--- config.mk ---
export PLATFORM = ihp-sg13g2
export DESIGN_NAME = testchip_testclk_switch_ctrl
export DESIGN_NICKNAME = d
export VERILOG_FILES = /design/src/rtl/testchip_clk_pkg.sv /design/src/rtl/testchip_testclk_switch_ctrl.sv
export SDC_FILE = /design/constraint.sdc
export NUM_CORES = 1
export LEC_CHECK = 0
export BUFFER_PORTS_ARGS = -buffer_cell sg13g2_buf_1
export CORE_MARGIN = 24
export CORE_UTILIZATION = 55
export CTS_CLUSTER_DIAMETER = 100
export CTS_CLUSTER_SIZE = 7
export DETAILED_ROUTE_END_ITERATION = 12
export PLACE_DENSITY = 0.82
export SYNTH_ARGS = -nofsm -noshare
export SYNTH_HDL_FRONTEND = slang
export SYNTH_SLANG_ARGS = --single-unit
--- constraint.sdc ---
create_clock -name noc_clk -period 1.85 [get_ports noc_clk]
set_clock_uncertainty 0.2 [all_clocks]
set_input_delay 0.0925 -clock noc_clk [delete_from_list [all_inputs] [get_ports noc_clk]]
set_output_delay 0.0925 -clock noc_clk [all_outputs]
set_load 0.02 [all_outputs]
--- src/rtl/testchip_clk_pkg.sv ---
// Shared definitions for the test-chip clock block: sequencer states and
// test-clock mux source indices.
package testchip_clk_pkg;

    typedef enum logic [1:0] {
        IDLE   = 2'd0,
        DRAIN  = 2'd1,
        SETTLE = 2'd2,
        DONE   = 2'd3
    } sw_state_e;

    localparam int NUM_SRC = 9;

    localparam logic [3:0] NOC_CLK       = 4'd0;
    localparam logic [3:0] UC_CLK        = 4'd1;
    localparam logic [3:0] CDB_PCLK      = 4'd2;
    localparam logic [3:0] CMN_REFCLK0   = 4'd3;
    localparam logic [3:0] CMN_REFCLK1   = 4'd4;
    localparam logic [3:0] TCAUX0        = 4'd5;
    localparam logic [3:0] TCAUX1        = 4'd6;
    localparam logic [3:0] TEST_CLK_PHY  = 4'd7;
    localparam logic [3:0] TEST_CLK_PAM3 = 4'd8;

    function automatic logic [7:0] sat_inc8(input logic [7:0] v);
        return (v == 8'hFF) ? v : v + 8'd1;
    endfunction

endpackage

--- src/rtl/testchip_testclk_switch_ctrl.sv ---
// Glitch-free sequencer for the test-clock mux: gate, drain, switch select,
// settle, ungate. scanmode freezes the whole sequencer in place.
//
// state  | meaning
// IDLE   | waiting for a request, req_ready high unless in scan
// DRAIN  | output gated, waiting before the select moves
// SETTLE | select moved, waiting before the enable is restored
// DONE   | one-cycle completion, done pulse high
module testchip_testclk_switch_ctrl
    import testchip_clk_pkg::*;
#(
    parameter int NUM_SRC       = testchip_clk_pkg::NUM_SRC,
    parameter int SEL_W         = 4,
    parameter int DRAIN_CYCLES  = 16,
    parameter int SETTLE_CYCLES = 8,
    parameter int CNT_W         = 8,
    parameter int DEFAULT_SEL   = 0
) (
    input  logic             noc_clk,
    input  logic             noc_reset,
    input  logic             scanmode,
    input  logic             req_valid,
    output logic             req_ready,
    input  logic [SEL_W-1:0] req_sel,
    input  logic             req_en,
    output logic [SEL_W-1:0] test_clk_sel,
    output logic             test_clk_en,
    output logic             busy,
    output logic             done,
    output logic             err,
    output logic [7:0]       switch_cnt
);

    localparam logic [SEL_W-1:0] DEF_SEL     = SEL_W'(DEFAULT_SEL);
    localparam logic [SEL_W:0]   NUM_SRC_EXT = (SEL_W+1)'(NUM_SRC);
    localparam logic [CNT_W-1:0] DRAIN_INIT  = CNT_W'(DRAIN_CYCLES - 1);
    localparam logic [CNT_W-1:0] SETTLE_INIT = CNT_W'(SETTLE_CYCLES - 1);

    sw_state_e        state_q, state_d;
    logic [CNT_W-1:0] cnt_q, cnt_d;
    logic [SEL_W-1:0] sel_q, sel_d;
    logic             en_q, en_d;
    logic [SEL_W-1:0] lat_sel_q, lat_sel_d;
    logic             lat_en_q, lat_en_d;
    logic             busy_q, busy_d;
    logic             done_q, done_d;
    logic             err_q, err_d;
    logic [7:0]       switch_cnt_q, switch_cnt_d;

    logic req_sel_oob;
    logic accept;

    assign req_sel_oob = {1'b0, req_sel} >= NUM_SRC_EXT;
    assign req_ready   = (state_q == IDLE) && !scanmode;
    assign accept      = req_valid && req_ready;

    always_comb begin
        state_d      = state_q;
        cnt_d        = cnt_q;
        sel_d        = sel_q;
        en_d         = en_q;
        lat_sel_d    = lat_sel_q;
        lat_en_d     = lat_en_q;
        switch_cnt_d = switch_cnt_q;
        done_d       = 1'b0;
        err_d        = 1'b0;

        if (scanmode) begin
            // Frozen: pulses hold too, so nothing is lost across a scan window.
            done_d = done_q;
            err_d  = err_q;
        end else begin
            case (state_q)
                IDLE: begin
                    if (accept) begin
                        if (req_sel_oob) begin
                            err_d = 1'b1;
                        end else if (req_sel == sel_q) begin
                            en_d    = req_en;
                            done_d  = 1'b1;
                            state_d = DONE;
                        end else begin
                            en_d      = 1'b0;
                            lat_sel_d = req_sel;
                            lat_en_d  = req_en;
                            cnt_d     = DRAIN_INIT;
                            state_d   = DRAIN;
                        end
                    end
                end
                DRAIN: begin
                    if (cnt_q == '0) begin
                        sel_d        = lat_sel_q;
                        switch_cnt_d = sat_inc8(switch_cnt_q);
                        cnt_d        = SETTLE_INIT;
                        state_d      = SETTLE;
                    end else begin
                        cnt_d = cnt_q - 1'b1;
                    end
                end
                SETTLE: begin
                    if (cnt_q == '0) begin
                        en_d    = lat_en_q;
                        done_d  = 1'b1;
                        state_d = DONE;
                    end else begin
                        cnt_d = cnt_q - 1'b1;
                    end
                end
                DONE: begin
                    state_d = IDLE;
                end
                default: begin
                    state_d = IDLE;
                end
            endcase
        end

        busy_d = (state_d != IDLE);
    end

    always_ff @(posedge noc_clk) begin
        if (noc_reset) begin
            state_q      <= IDLE;
            cnt_q        <= '0;
            sel_q        <= DEF_SEL;
            en_q         <= 1'b0;
            lat_sel_q    <= DEF_SEL;
            lat_en_q     <= 1'b0;
            busy_q       <= 1'b0;
            done_q       <= 1'b0;
            err_q        <= 1'b0;
            switch_cnt_q <= 8'd0;
        end else begin
            state_q      <= state_d;
            cnt_q        <= cnt_d;
            sel_q        <= sel_d;
            en_q         <= en_d;
            lat_sel_q    <= lat_sel_d;
            lat_en_q     <= lat_en_d;
            busy_q       <= busy_d;
            done_q       <= done_d;
            err_q        <= err_d;
            switch_cnt_q <= switch_cnt_d;
        end
    end

    assign test_clk_sel = sel_q;
    assign test_clk_en  = en_q;
    assign busy         = busy_q;
    assign done         = done_q;
    assign err          = err_q;
    assign switch_cnt   = switch_cnt_q;

endmodule

==> results.json, run 1 <==
{
  "status": "finished clean",
  "antenna_found_initial": 0,
  "cap_viol_max_count": 0,
  "cp_slowest_stage_delay_ps": 360,
  "synth_common_cells": "dfrbpq_1 (31), nand2_1 (24), nor2_1 (21), a21oi_1 (14)",
  "worstRegToRegCells": 5,
  "drive_gt1_frac": 0.06767,
  "cp_slowest_cell": "dlygate4sd3_1",
  "cp_max_fo": 6,
  "dp_cells": 248,
  "avgViaCountPerCell": 5.786,
  "worst-setup-path-type": "primary input to register",
  "cts_root_buf": "buf_4",
  "start_util": 0.5749,
  "grt_max_degree": 9,
  "setup_tns_ps": 0,
  "cp.arrival_ps": 1500,
  "tritoncts": "done",
  "dp_hpwl_um": 4472,
  "syn_inst": 191,
  "place_congestion": 0.4868,
  "final.min_clock_period_ps": 1637,
  "avgRoutedWirePerCell_um": 21.91,
  "fp-row-count": 19,
  "synth_mux_area_frac": 0.02582,
  "worst_slew_pin_slew_ps": 388.7,
  "firstDrtPassIters": 4,
  "yosysSeqAreaShare": 0.4912,
  "drtAntennaViolNets": 0,
  "fmax_ghz": 0.6109,
  "via_count": 1539,
  "die_w_um": 123.0,
  "grt_pass1_vias": 1565,
  "cts_setup_buffers": 0,
  "pre_cts_ws_ps": 304.9,
  "clk_pin_slew_ps": 40,
  "rrSetupSlack_ps": 270,
  "overflow": 0,
  "core_sq_um": 5378,
  "cp_cell_sequence": "dlygate4sd3_1 -> buf_1 -> nor3_2 -> and2_1 -> and3_1 -> o21ai_1 -> a221oi_1",
  "cp_num_buf_inv": 2,
  "diodes": 0,
  "grt_util_metal3": 0.08525,
  "worstReg2RegStart": "switch_cnt[0]$_SDFFE_PP0P_",
  "slew_violations": 0,
  "yosys.area_share.simple": 0.2647,
  "drt_iter0_markers": 88,
  "clk_path_buf_depth": 2,
  "final-seq-area_sq_um": 1519,
  "yosysMostFrequentCell": "dfrbpq_1",
  "synth_comb_area_leader": "simple AND/OR/NAND/NOR gates",
  "ctsHoldBuffers": 8,
  "use_metal2": 0.1469,
  "fillerInstances": 261,
  "grt_first_pass_wirelength_um": 9496,
  "leakage_uw": 0.1188,
  "synth_compound_area_frac": 0.1168,
  "netlist.area_leader.share": 0.4912,
  "worstPathRequired_ps": 1710,
  "gr-usage-metal4": 0.001209,
  "ys_warn_count": 1,
  "critical_path.startpoint": "scanmode",
  "multi_input_area_sq_um": 1419,
  "path_depth": 7,
  "drcViolationCount": 0,
  "hold_viol": 0,
  "synth_xor_area_frac": 0.05164,
  "fin_cells": 266,
  "ys_ff_latch": 31,
  "area_growth_pct": 20.89,
  "powerDensity_nw_per_um2": 376.7,
  "finalCritPeriodShare": 0.8848,
  "max_slew_margin": 0.8450,
  "clock_latency_ps": 220,
  "fin_ws_ps": 213.1,
  "die_h_um": 123.0,
  "dieArea_sq_um": 15120,
  "syn_area_sq_um": 3092,
  "synth_cell_types": 29,
  "avgSynthCellArea_sq_um": 16.19,
  "cts.sinks": 31,
  "synthFlopType": "dfrbpq_1",
  "post_cts_resized": 0,
  "setup_viol": 0,
  "tap-cell-count": 0,
  "min_path_type": "register to register",
  "portBuffers": 25,
  "rsz0062_at_grt": "false",
  "synthTopCellsByArea": "dfrbpq_1 (49%), nand2_1 (5.6%), xnor2_1 (5.2%)",
  "cts-buffers-inserted": 9,
  "start_kind": "primary input",
  "ioPinCount": 26,
  "irDropWorstVdd_mv": 2.208,
  "yosysTopAreaCell": "dfrbpq_1",
  "wirelength_um": 5827,
  "end_kind": "register",
  "grt_most_used_layer": "Metal2",
  "grt_usage": 0.05646,
  "worstSetupEndpoint": "cnt_q[0]$_SDFFE_PP0P_",
  "rr_endpoint": "switch_cnt[2]$_SDFFE_PP0P_",
  "crit_family": "simple AND/OR/NAND/NOR gates",
  "drv_fanout": 0,
  "fin_nets": 276,
  "h-tree-depth": 3
}
## power breakdown
part	total (uW)	internal (uW)	switching, uW
registers	942	931	11.4
logic	128	47.6	80.7
clock network	338	179	158
total	1410	1160	251
## metrics by stage
step | power, uW | hold WS [ps] | utilization | instance area (sq um)
finish | 1408 | 105.1 | 0.6950 | 3738
global route | 1460 | 121.6 | 0.6950 | 3738
CTS | 1410 | 104.2 | 0.6950 | 3738
detailed placement | 1066 | 93.97 | 0.6454 | 3471
global placement | 1064 | 86.54 | 0.6454 | 3471
floorplan | 1035 | -1.743 | - | 3309
## registers in the layout, indices dropped and copies added, names as in the netlist
signal	flops
err	1
busy	1
lat_sel_q	4
state_q	2
switch_cnt	8
cnt_q	8
lat_en_q	1
test_clk_en	1
done	1
test_clk_sel	4
## layer usage
layer | wire, um | vias to the layer above
Metal1 | - | 798
Metal2 | 3017 | 681
Metal3 | 2522 | 60
Metal4 | 287 | 0
Metal5 | 0 | -
## cell families after synthesis
| logic type | count (synthesis) |
|---|---|
| compound gates | 35 |
| xor+xnor | 11 |
| buf+inv | 18 |
| flops | 31 |
| mux | 4 |
| other cells | 1 |
| simple gates | 91 |
## worst min path at each step
stage | from | end | cells after the start
final | lat_sel_q[3]$_SDFFE_PP0P_ | lat_sel_q[3]$_SDFFE_PP0P_ | 2
after floorplan | req_en | lat_en_q$_SDFFE_PP0P_ | 2
after global placement | lat_sel_q[2]$_SDFFE_PP0P_ | lat_sel_q[2]$_SDFFE_PP0P_ | 2
after detailed placement | lat_sel_q[3]$_SDFFE_PP0P_ | lat_sel_q[3]$_SDFFE_PP0P_ | 2
after global routing | lat_sel_q[3]$_SDFFE_PP0P_ | lat_sel_q[3]$_SDFFE_PP0P_ | 2
after CTS | lat_sel_q[3]$_SDFFE_PP0P_ | lat_sel_q[3]$_SDFFE_PP0P_ | 2
## worst register-to-register path: stages, from the launching register on
cell and delay [ps]:
dfrbpq_1 240, nand4_1 290, nor3_1 400, nor3_1 130, xnor2_1 120, nor2_1 70
## area by class of cell
cell class,instances,area share
repair buffers,43,0.1029
multi-input cells,141,0.3796
flip-flops and latches,31,0.4063
clock buffers,9,0.03495
tie cells,31,0.06019
clock inverters,1,0.001456
inverters,10,0.01456
## layout by cell type, fill, tap and decap left out, drive strengths merged, types with 4 or more instances in the layout
cell	synthesis	final
a21oi	14	14
a221oi	6	6
and2	6	6
buf	8	44
dfrbpq	31	31
dlygate4sd3	0	8
inv	10	11
mux2	4	4
nand2	24	24
nand2b	5	5
nand3	7	7
nor2	21	21
nor2b	6	6
nor3	11	11
o21ai	11	11
tiehi	1	31
xnor2	11	11
No activity file was read; power rests on OpenSTA's default activity.
==> run 2, diff against run 1 <==
==> constraint.sdc (replaced) <==
create_clock -name noc_clk -period 1.85 [get_ports noc_clk]
set_clock_uncertainty 0.2 [all_clocks]
set_input_delay 0.2775 -clock noc_clk [delete_from_list [all_inputs] [get_ports noc_clk]]
set_output_delay 0.2775 -clock noc_clk [all_outputs]
set_load 0.02 [all_outputs]
==> run 2 against run 1 <==
  * Sequential cell count stayed put
  * Final area is 3.7% lower
  * Worst setup slack better by 42 ps
  * Total power is 1.4% lower
  * Sequential power hardly changed
  * Worst hold slack worse by 56 ps
  * Largest power group unchanged
  * Count of clock-buffer cells in the layout stayed put
  * Critical endpoint is now switch_cnt[7]$_SDFFE_PP0P_
  * Core utilization is 2.6 points lower
  * Via count is 6.4% lower
  * Non-clock buffer count is 9 lower
==> results.json, run 2 (same netlist as run 1, synthesis figures left out) <==
{
  "drv_fanout": 0,
  "drtAntennaViolNets": 0,
  "via_count": 1440,
  "drt_iter0_markers": 93,
  "p_int_uw": 1148,
  "status": "finished clean",
  "drt-metal2-wl_um": 2829,
  "cp_slowest_stage_delay_ps": 310,
  "mostFrequentLayoutCell": "buf_1",
  "min_to": "lat_en_q$_SDFFE_PP0P_",
  "ioPinCount": 26,
  "post_cts_resized": 0,
  "grt_first_pass_wirelength_um": 9086,
  "cp_max_fo": 7,
  "comb_power_share": 0.083,
  "cts_setup_buffers": 0,
  "powerDensity_nw_per_um2": 385.6,
  "cp.arrival_ps": 1490,
  "worstReg2RegStart": "cnt_q[0]$_SDFFE_PP0P_",
  "worstRegToRegCells": 6,
  "cp_slowest_cell": "nor4_2",
  "fp-row-count": 19,
  "p_sw_frac": 0.1727,
  "grt_max_degree": 9,
  "fin_nets": 267,
  "overflow": 0,
  "top_layer": "Metal4",
  "cp_cell_sequence": "nor4_2 -> nand4_1 -> buf_1 -> nor3_1 -> a21oi_1 -> nor2_1",
  "drcViolationCount": 0,
  "cts-buffers-inserted": 9,
  "clock_latency_ps": 220,
  "drive_gt1_frac": 0.07004,
  "ctsHoldBuffers": 0,
  "fin_ws_ps": 254.8,
  "cts_root_buf": "buf_4",
  "core_sq_um": 5378,
  "avgRoutedWirePerCell_um": 21.09,
  "worst-setup-path-type": "register to register",
  "start_util": 0.5749,
  "tritoncts": "done",
  "fmax_ghz": 0.6269,
  "dp_hpwl_um": 4319,
  "rsz0062_at_grt": "false",
  "grt_usage": 0.05311,
  "wl_metal3_um": 2432,
  "seqPwrFrac": 0.679,
  "end_kind": "register",
  "cap_viol_max_count": 0,
  "diodes": 0,
  "die_w_um": 123.0,
  "irDropWorstVdd_mv": 2.711,
  "cts.sinks": 31,
  "tap-cell-count": 0,
  "grt_pass1_vias": 1520,
  "fillerInstances": 299,
  "final_cell_mix": "buf_1 (34), dfrbpq_1 (31), tiehi (31)",
  "p_sw_uw": 239.7,
  "place_congestion": 0.4927,
  "slew_violations": 0,
  "wirelength_um": 5421,
  "max_slew_margin": 0.8442,
  "final.min_clock_period_ps": 1595,
  "rrSetupSlack_ps": 250,
  "dr_wl_metal4_um": 159,
  "clock_power_share": 0.238,
  "clk_pin_slew_ps": 40,
  "dieArea_sq_um": 15120,
  "worst_slew_pin_slew_ps": 390.6,
  "antenna_found_initial": 0,
  "rr_endpoint": "switch_cnt[7]$_SDFFE_PP0P_",
  "area_growth_pct": 16.43,
  "holdPathStages": 3,
  "worstPathRequired_ps": 1740,
  "pre_cts_ws_ps": 207.5,
  "hold_viol": 0,
  "setup_tns_ps": 0,
  "h-tree-depth": 3,
  "leakage_uw": 0.1206,
  "min-delay-start": "req_en",
  "portBuffers": 25,
  "clk_path_buf_depth": 2,
  "die_h_um": 123.0,
  "avgViaCountPerCell": 5.603,
  "finalCritPeriodShare": 0.8623,
  "min_path_type": "primary input to register",
  "firstDrtPassIters": 4,
  "start_kind": "register",
  "setup_viol": 0
}
[run 2: cell types whose count changed in the layout (fill, tap and decap cells not counted), sizes merged]
cell         before  now
buf              44   43
dlygate4sd3       8    0
[run 2: through the flow]
step	power (uW)	utilization	cell area (sq um)	hold WS (ps)	instances
after global placement	1064	0.6441	3464	90.12	247
after floorplan	1035	-	3309	77.29	221
after CTS	1399	0.6694	3600	42.87	257
after detailed placement	1066	0.6441	3464	97.44	247
final	1388	0.6694	3600	49.01	257
after global routing	1445	0.6694	3600	46.74	257
[run 2: critical path: cells and delay by family, from the launching register on]
family                 cells  cell delay, ps
AOI/OAI and AO/OA          1             130
buffers and inverters      1             180
DFF                        1             210
and+or+nand+nor            4             760
[run 2: worst max-delay path by stage]
stage	from	to	slack, ps	depth (start not counted)
global placement	scanmode	cnt_q[3]$_SDFFE_PP0P_	250	6
global route	cnt_q[0]$_SDFFE_PP0P_	switch_cnt[7]$_SDFFE_PP0P_	80	6
finish	cnt_q[0]$_SDFFE_PP0P_	switch_cnt[7]$_SDFFE_PP0P_	250	6
detailed placement	scanmode	cnt_q[3]$_SDFFE_PP0P_	210	6
floorplan	scanmode	cnt_q[0]$_SDFFE_PP0P_	360	7
CTS	cnt_q[0]$_SDFFE_PP0P_	switch_cnt[7]$_SDFFE_PP0P_	260	6
[run 2: layout make-up]
class	count	area, sq um	share of cell area
Sequential cell	31	1519	0.4219
Multi-Input combinational cell	141	1419	0.3942
Clock buffer	9	130.6	0.03629
Inverter	10	54.43	0.01512
Timing Repair Buffer	34	246.8	0.06855
Tie cell	31	225.0	0.06250
Clock inverter	1	5.443	0.001512
[run 2: routing by layer]
metal / track usage / vias up
Metal1: - / 780
Metal5: 0 / -
Metal2: 0.1348 / 637
Metal4: 0 / 0
Metal3: 0.08364 / 23
[run 2: power by group through the flow]
stage | clock [uW] | combinational, uW | sequential (uW)
floorplan | 0 | 84.0 | 951
global placement | 0 | 113 | 951
detailed placement | 0 | 114 | 952
CTS | 343 | 114 | 942
global route | 371 | 131 | 943
finish | 330 | 116 | 942
==> run 3, diff against run 2 <==
- PLACE_DENSITY: 0.82 -> 0.88
==> run 3 against run 2 <==
  * Clock power barely moved
  * First-iteration DRC count rose by 25%
  * Die area did not move
  * Fmax rose by 1.6%
  * Non-clock buffer count rose by 2
  * Routed wire length rose by 3.6%
  * Critical path type unchanged
  * Highest routed layer unchanged
==> results.json, run 3 (same netlist as run 1, synthesis figures left out) <==
{
  "min_path_type": "primary input to register",
  "antenna_found_initial": 0,
  "post-route-util": 0.6724,
  "powerDensity_nw_per_um2": 383.9,
  "wirelength_um": 5616,
  "h-tree-depth": 3,
  "clock_latency_ps": 220,
  "diodes": 0,
  "setup_tns_ps": 0,
  "die_w_um": 123.0,
  "grt_pass1_vias": 1427,
  "hold_viol": 0,
  "cp_max_fo": 8,
  "irDropWorstVdd_mv": 4.483,
  "area_growth_pct": 16.96,
  "post_cts_resized": 0,
  "final_cell_mix": "buf_1 (35), dfrbpq_1 (31), tiehi (31)",
  "ioPinCount": 26,
  "fillerInstances": 273,
  "setup_viol": 0,
  "firstDrtPassIters": 4,
  "grt_util_metal3": 0.08364,
  "core_sq_um": 5378,
  "cts_root_buf": "buf_4",
  "avgRoutedWirePerCell_um": 21.68,
  "start_kind": "register",
  "cts.sinks": 31,
  "cp.arrival_ps": 1470,
  "finalCritPeriodShare": 0.8484,
  "clk_pin_slew_ps": 40,
  "grt_first_pass_wirelength_um": 8971,
  "portBuffers": 25,
  "place_congestion": 0.4960,
  "grt_most_used_layer": "Metal2",
  "drv_fanout": 0,
  "fp-row-count": 19,
  "rsz0062_at_grt": "false",
  "drive_gt1_frac": 0.07336,
  "fmax_ghz": 0.6371,
  "clk_path_buf_depth": 2,
  "overflow": 0,
  "drtAntennaViolNets": 0,
  "fin_nets": 269,
  "worst_slew_pin_slew_ps": 400.6,
  "end_kind": "register",
  "max_slew_margin": 0.8402,
  "worst-setup-path-type": "register to register",
  "status": "finished clean",
  "grt_max_degree": 9,
  "cap_viol_max_count": 0,
  "slew_violations": 0,
  "worstPathRequired_ps": 1750,
  "tritoncts": "done",
  "tap-cell-count": 0,
  "leakage_uw": 0.1221,
  "via_count": 1485,
  "dp_hpwl_um": 4611,
  "final.min_clock_period_ps": 1570,
  "dieArea_sq_um": 15120,
  "start_util": 0.5749,
  "cts-buffers-inserted": 9,
  "cts_setup_buffers": 0,
  "gr-usage-metal4": 0,
  "drt_iter0_markers": 116,
  "mostFrequentLayoutCell": "buf_1",
  "grt_usage": 0.05317,
  "die_h_um": 123.0,
  "use_metal2": 0.1351,
  "ctsHoldBuffers": 0,
  "avgViaCountPerCell": 5.734,
  "drcViolationCount": 0
}
[run 3: changes by cell type in the layout (fill, tap and decap cells not counted)]
cell   delta
buf_2     +1
buf_1     +1
[run 3: routing by layer]
metal	share of wire	up-vias	wire length, um
Metal3	0.43	50	2419
Metal5	0	-	0
Metal1	-	786	-
Metal4	0.033	0	183
Metal2	0.54	649	3012
[run 3: cell type report]
cell class / count / area (sq um) / share of cell area
clock buffer: 9 / 130.6 / 0.03613
tie: 31 / 225.0 / 0.06222
sequential: 31 / 1519 / 0.4200
clock inverter: 1 / 5.443 / 0.001505
timing repair buffer: 36 / 263.1 / 0.07275
multi-input combinational: 141 / 1419 / 0.3924
inverter: 10 / 54.43 / 0.01505
[run 3: worst paths after layout]
| check | start | end | slack (ps) | cells past startpoint |
|---|---|---|---|---|
| min | req_en | lat_en_q$_SDFFE_PP0P_ | 50 | 3 |
| max reg2reg | state_q[0]$_SDFF_PP0_ | test_clk_sel[0]$_SDFFE_PP0P_ | 280 | 6 |
| max | state_q[0]$_SDFF_PP0_ | test_clk_sel[0]$_SDFFE_PP0P_ | 280 | 6 |
| min reg2reg | lat_en_q$_SDFFE_PP0P_ | lat_en_q$_SDFFE_PP0P_ | 100 | 2 |
[run 3: worst max-delay path, cell delays in order, from the launching register on]
cell and delay, ps:
dfrbpq_1 270, nor2b_1 240, nand4_1 150, buf_1 170, buf_1 170, mux2_2 170, and2_1 80
[run 3: metrics by stage]
step           instances  hold slack, ps  power, uW  setup slack (ps)  area (sq um)
4_1_cts              259           39.17       1398             297.1          3616
5_1_grt              259           33.91       1444             173.9          3616
6_report             259           45.82       1388             280.4          3616
2_1_floorplan        221           77.29       1035             357.3          3309
3_3_place_gp         249           86.37       1063             286.4          3480
3_5_place_dp         249           96.69       1067             262.5          3480
[run 3: where the power goes]
group          internal, uW  switching (uW)
Clock                   179             150
Sequential              931            11.9
Combinational          39.4            77.3
Total                  1150             239
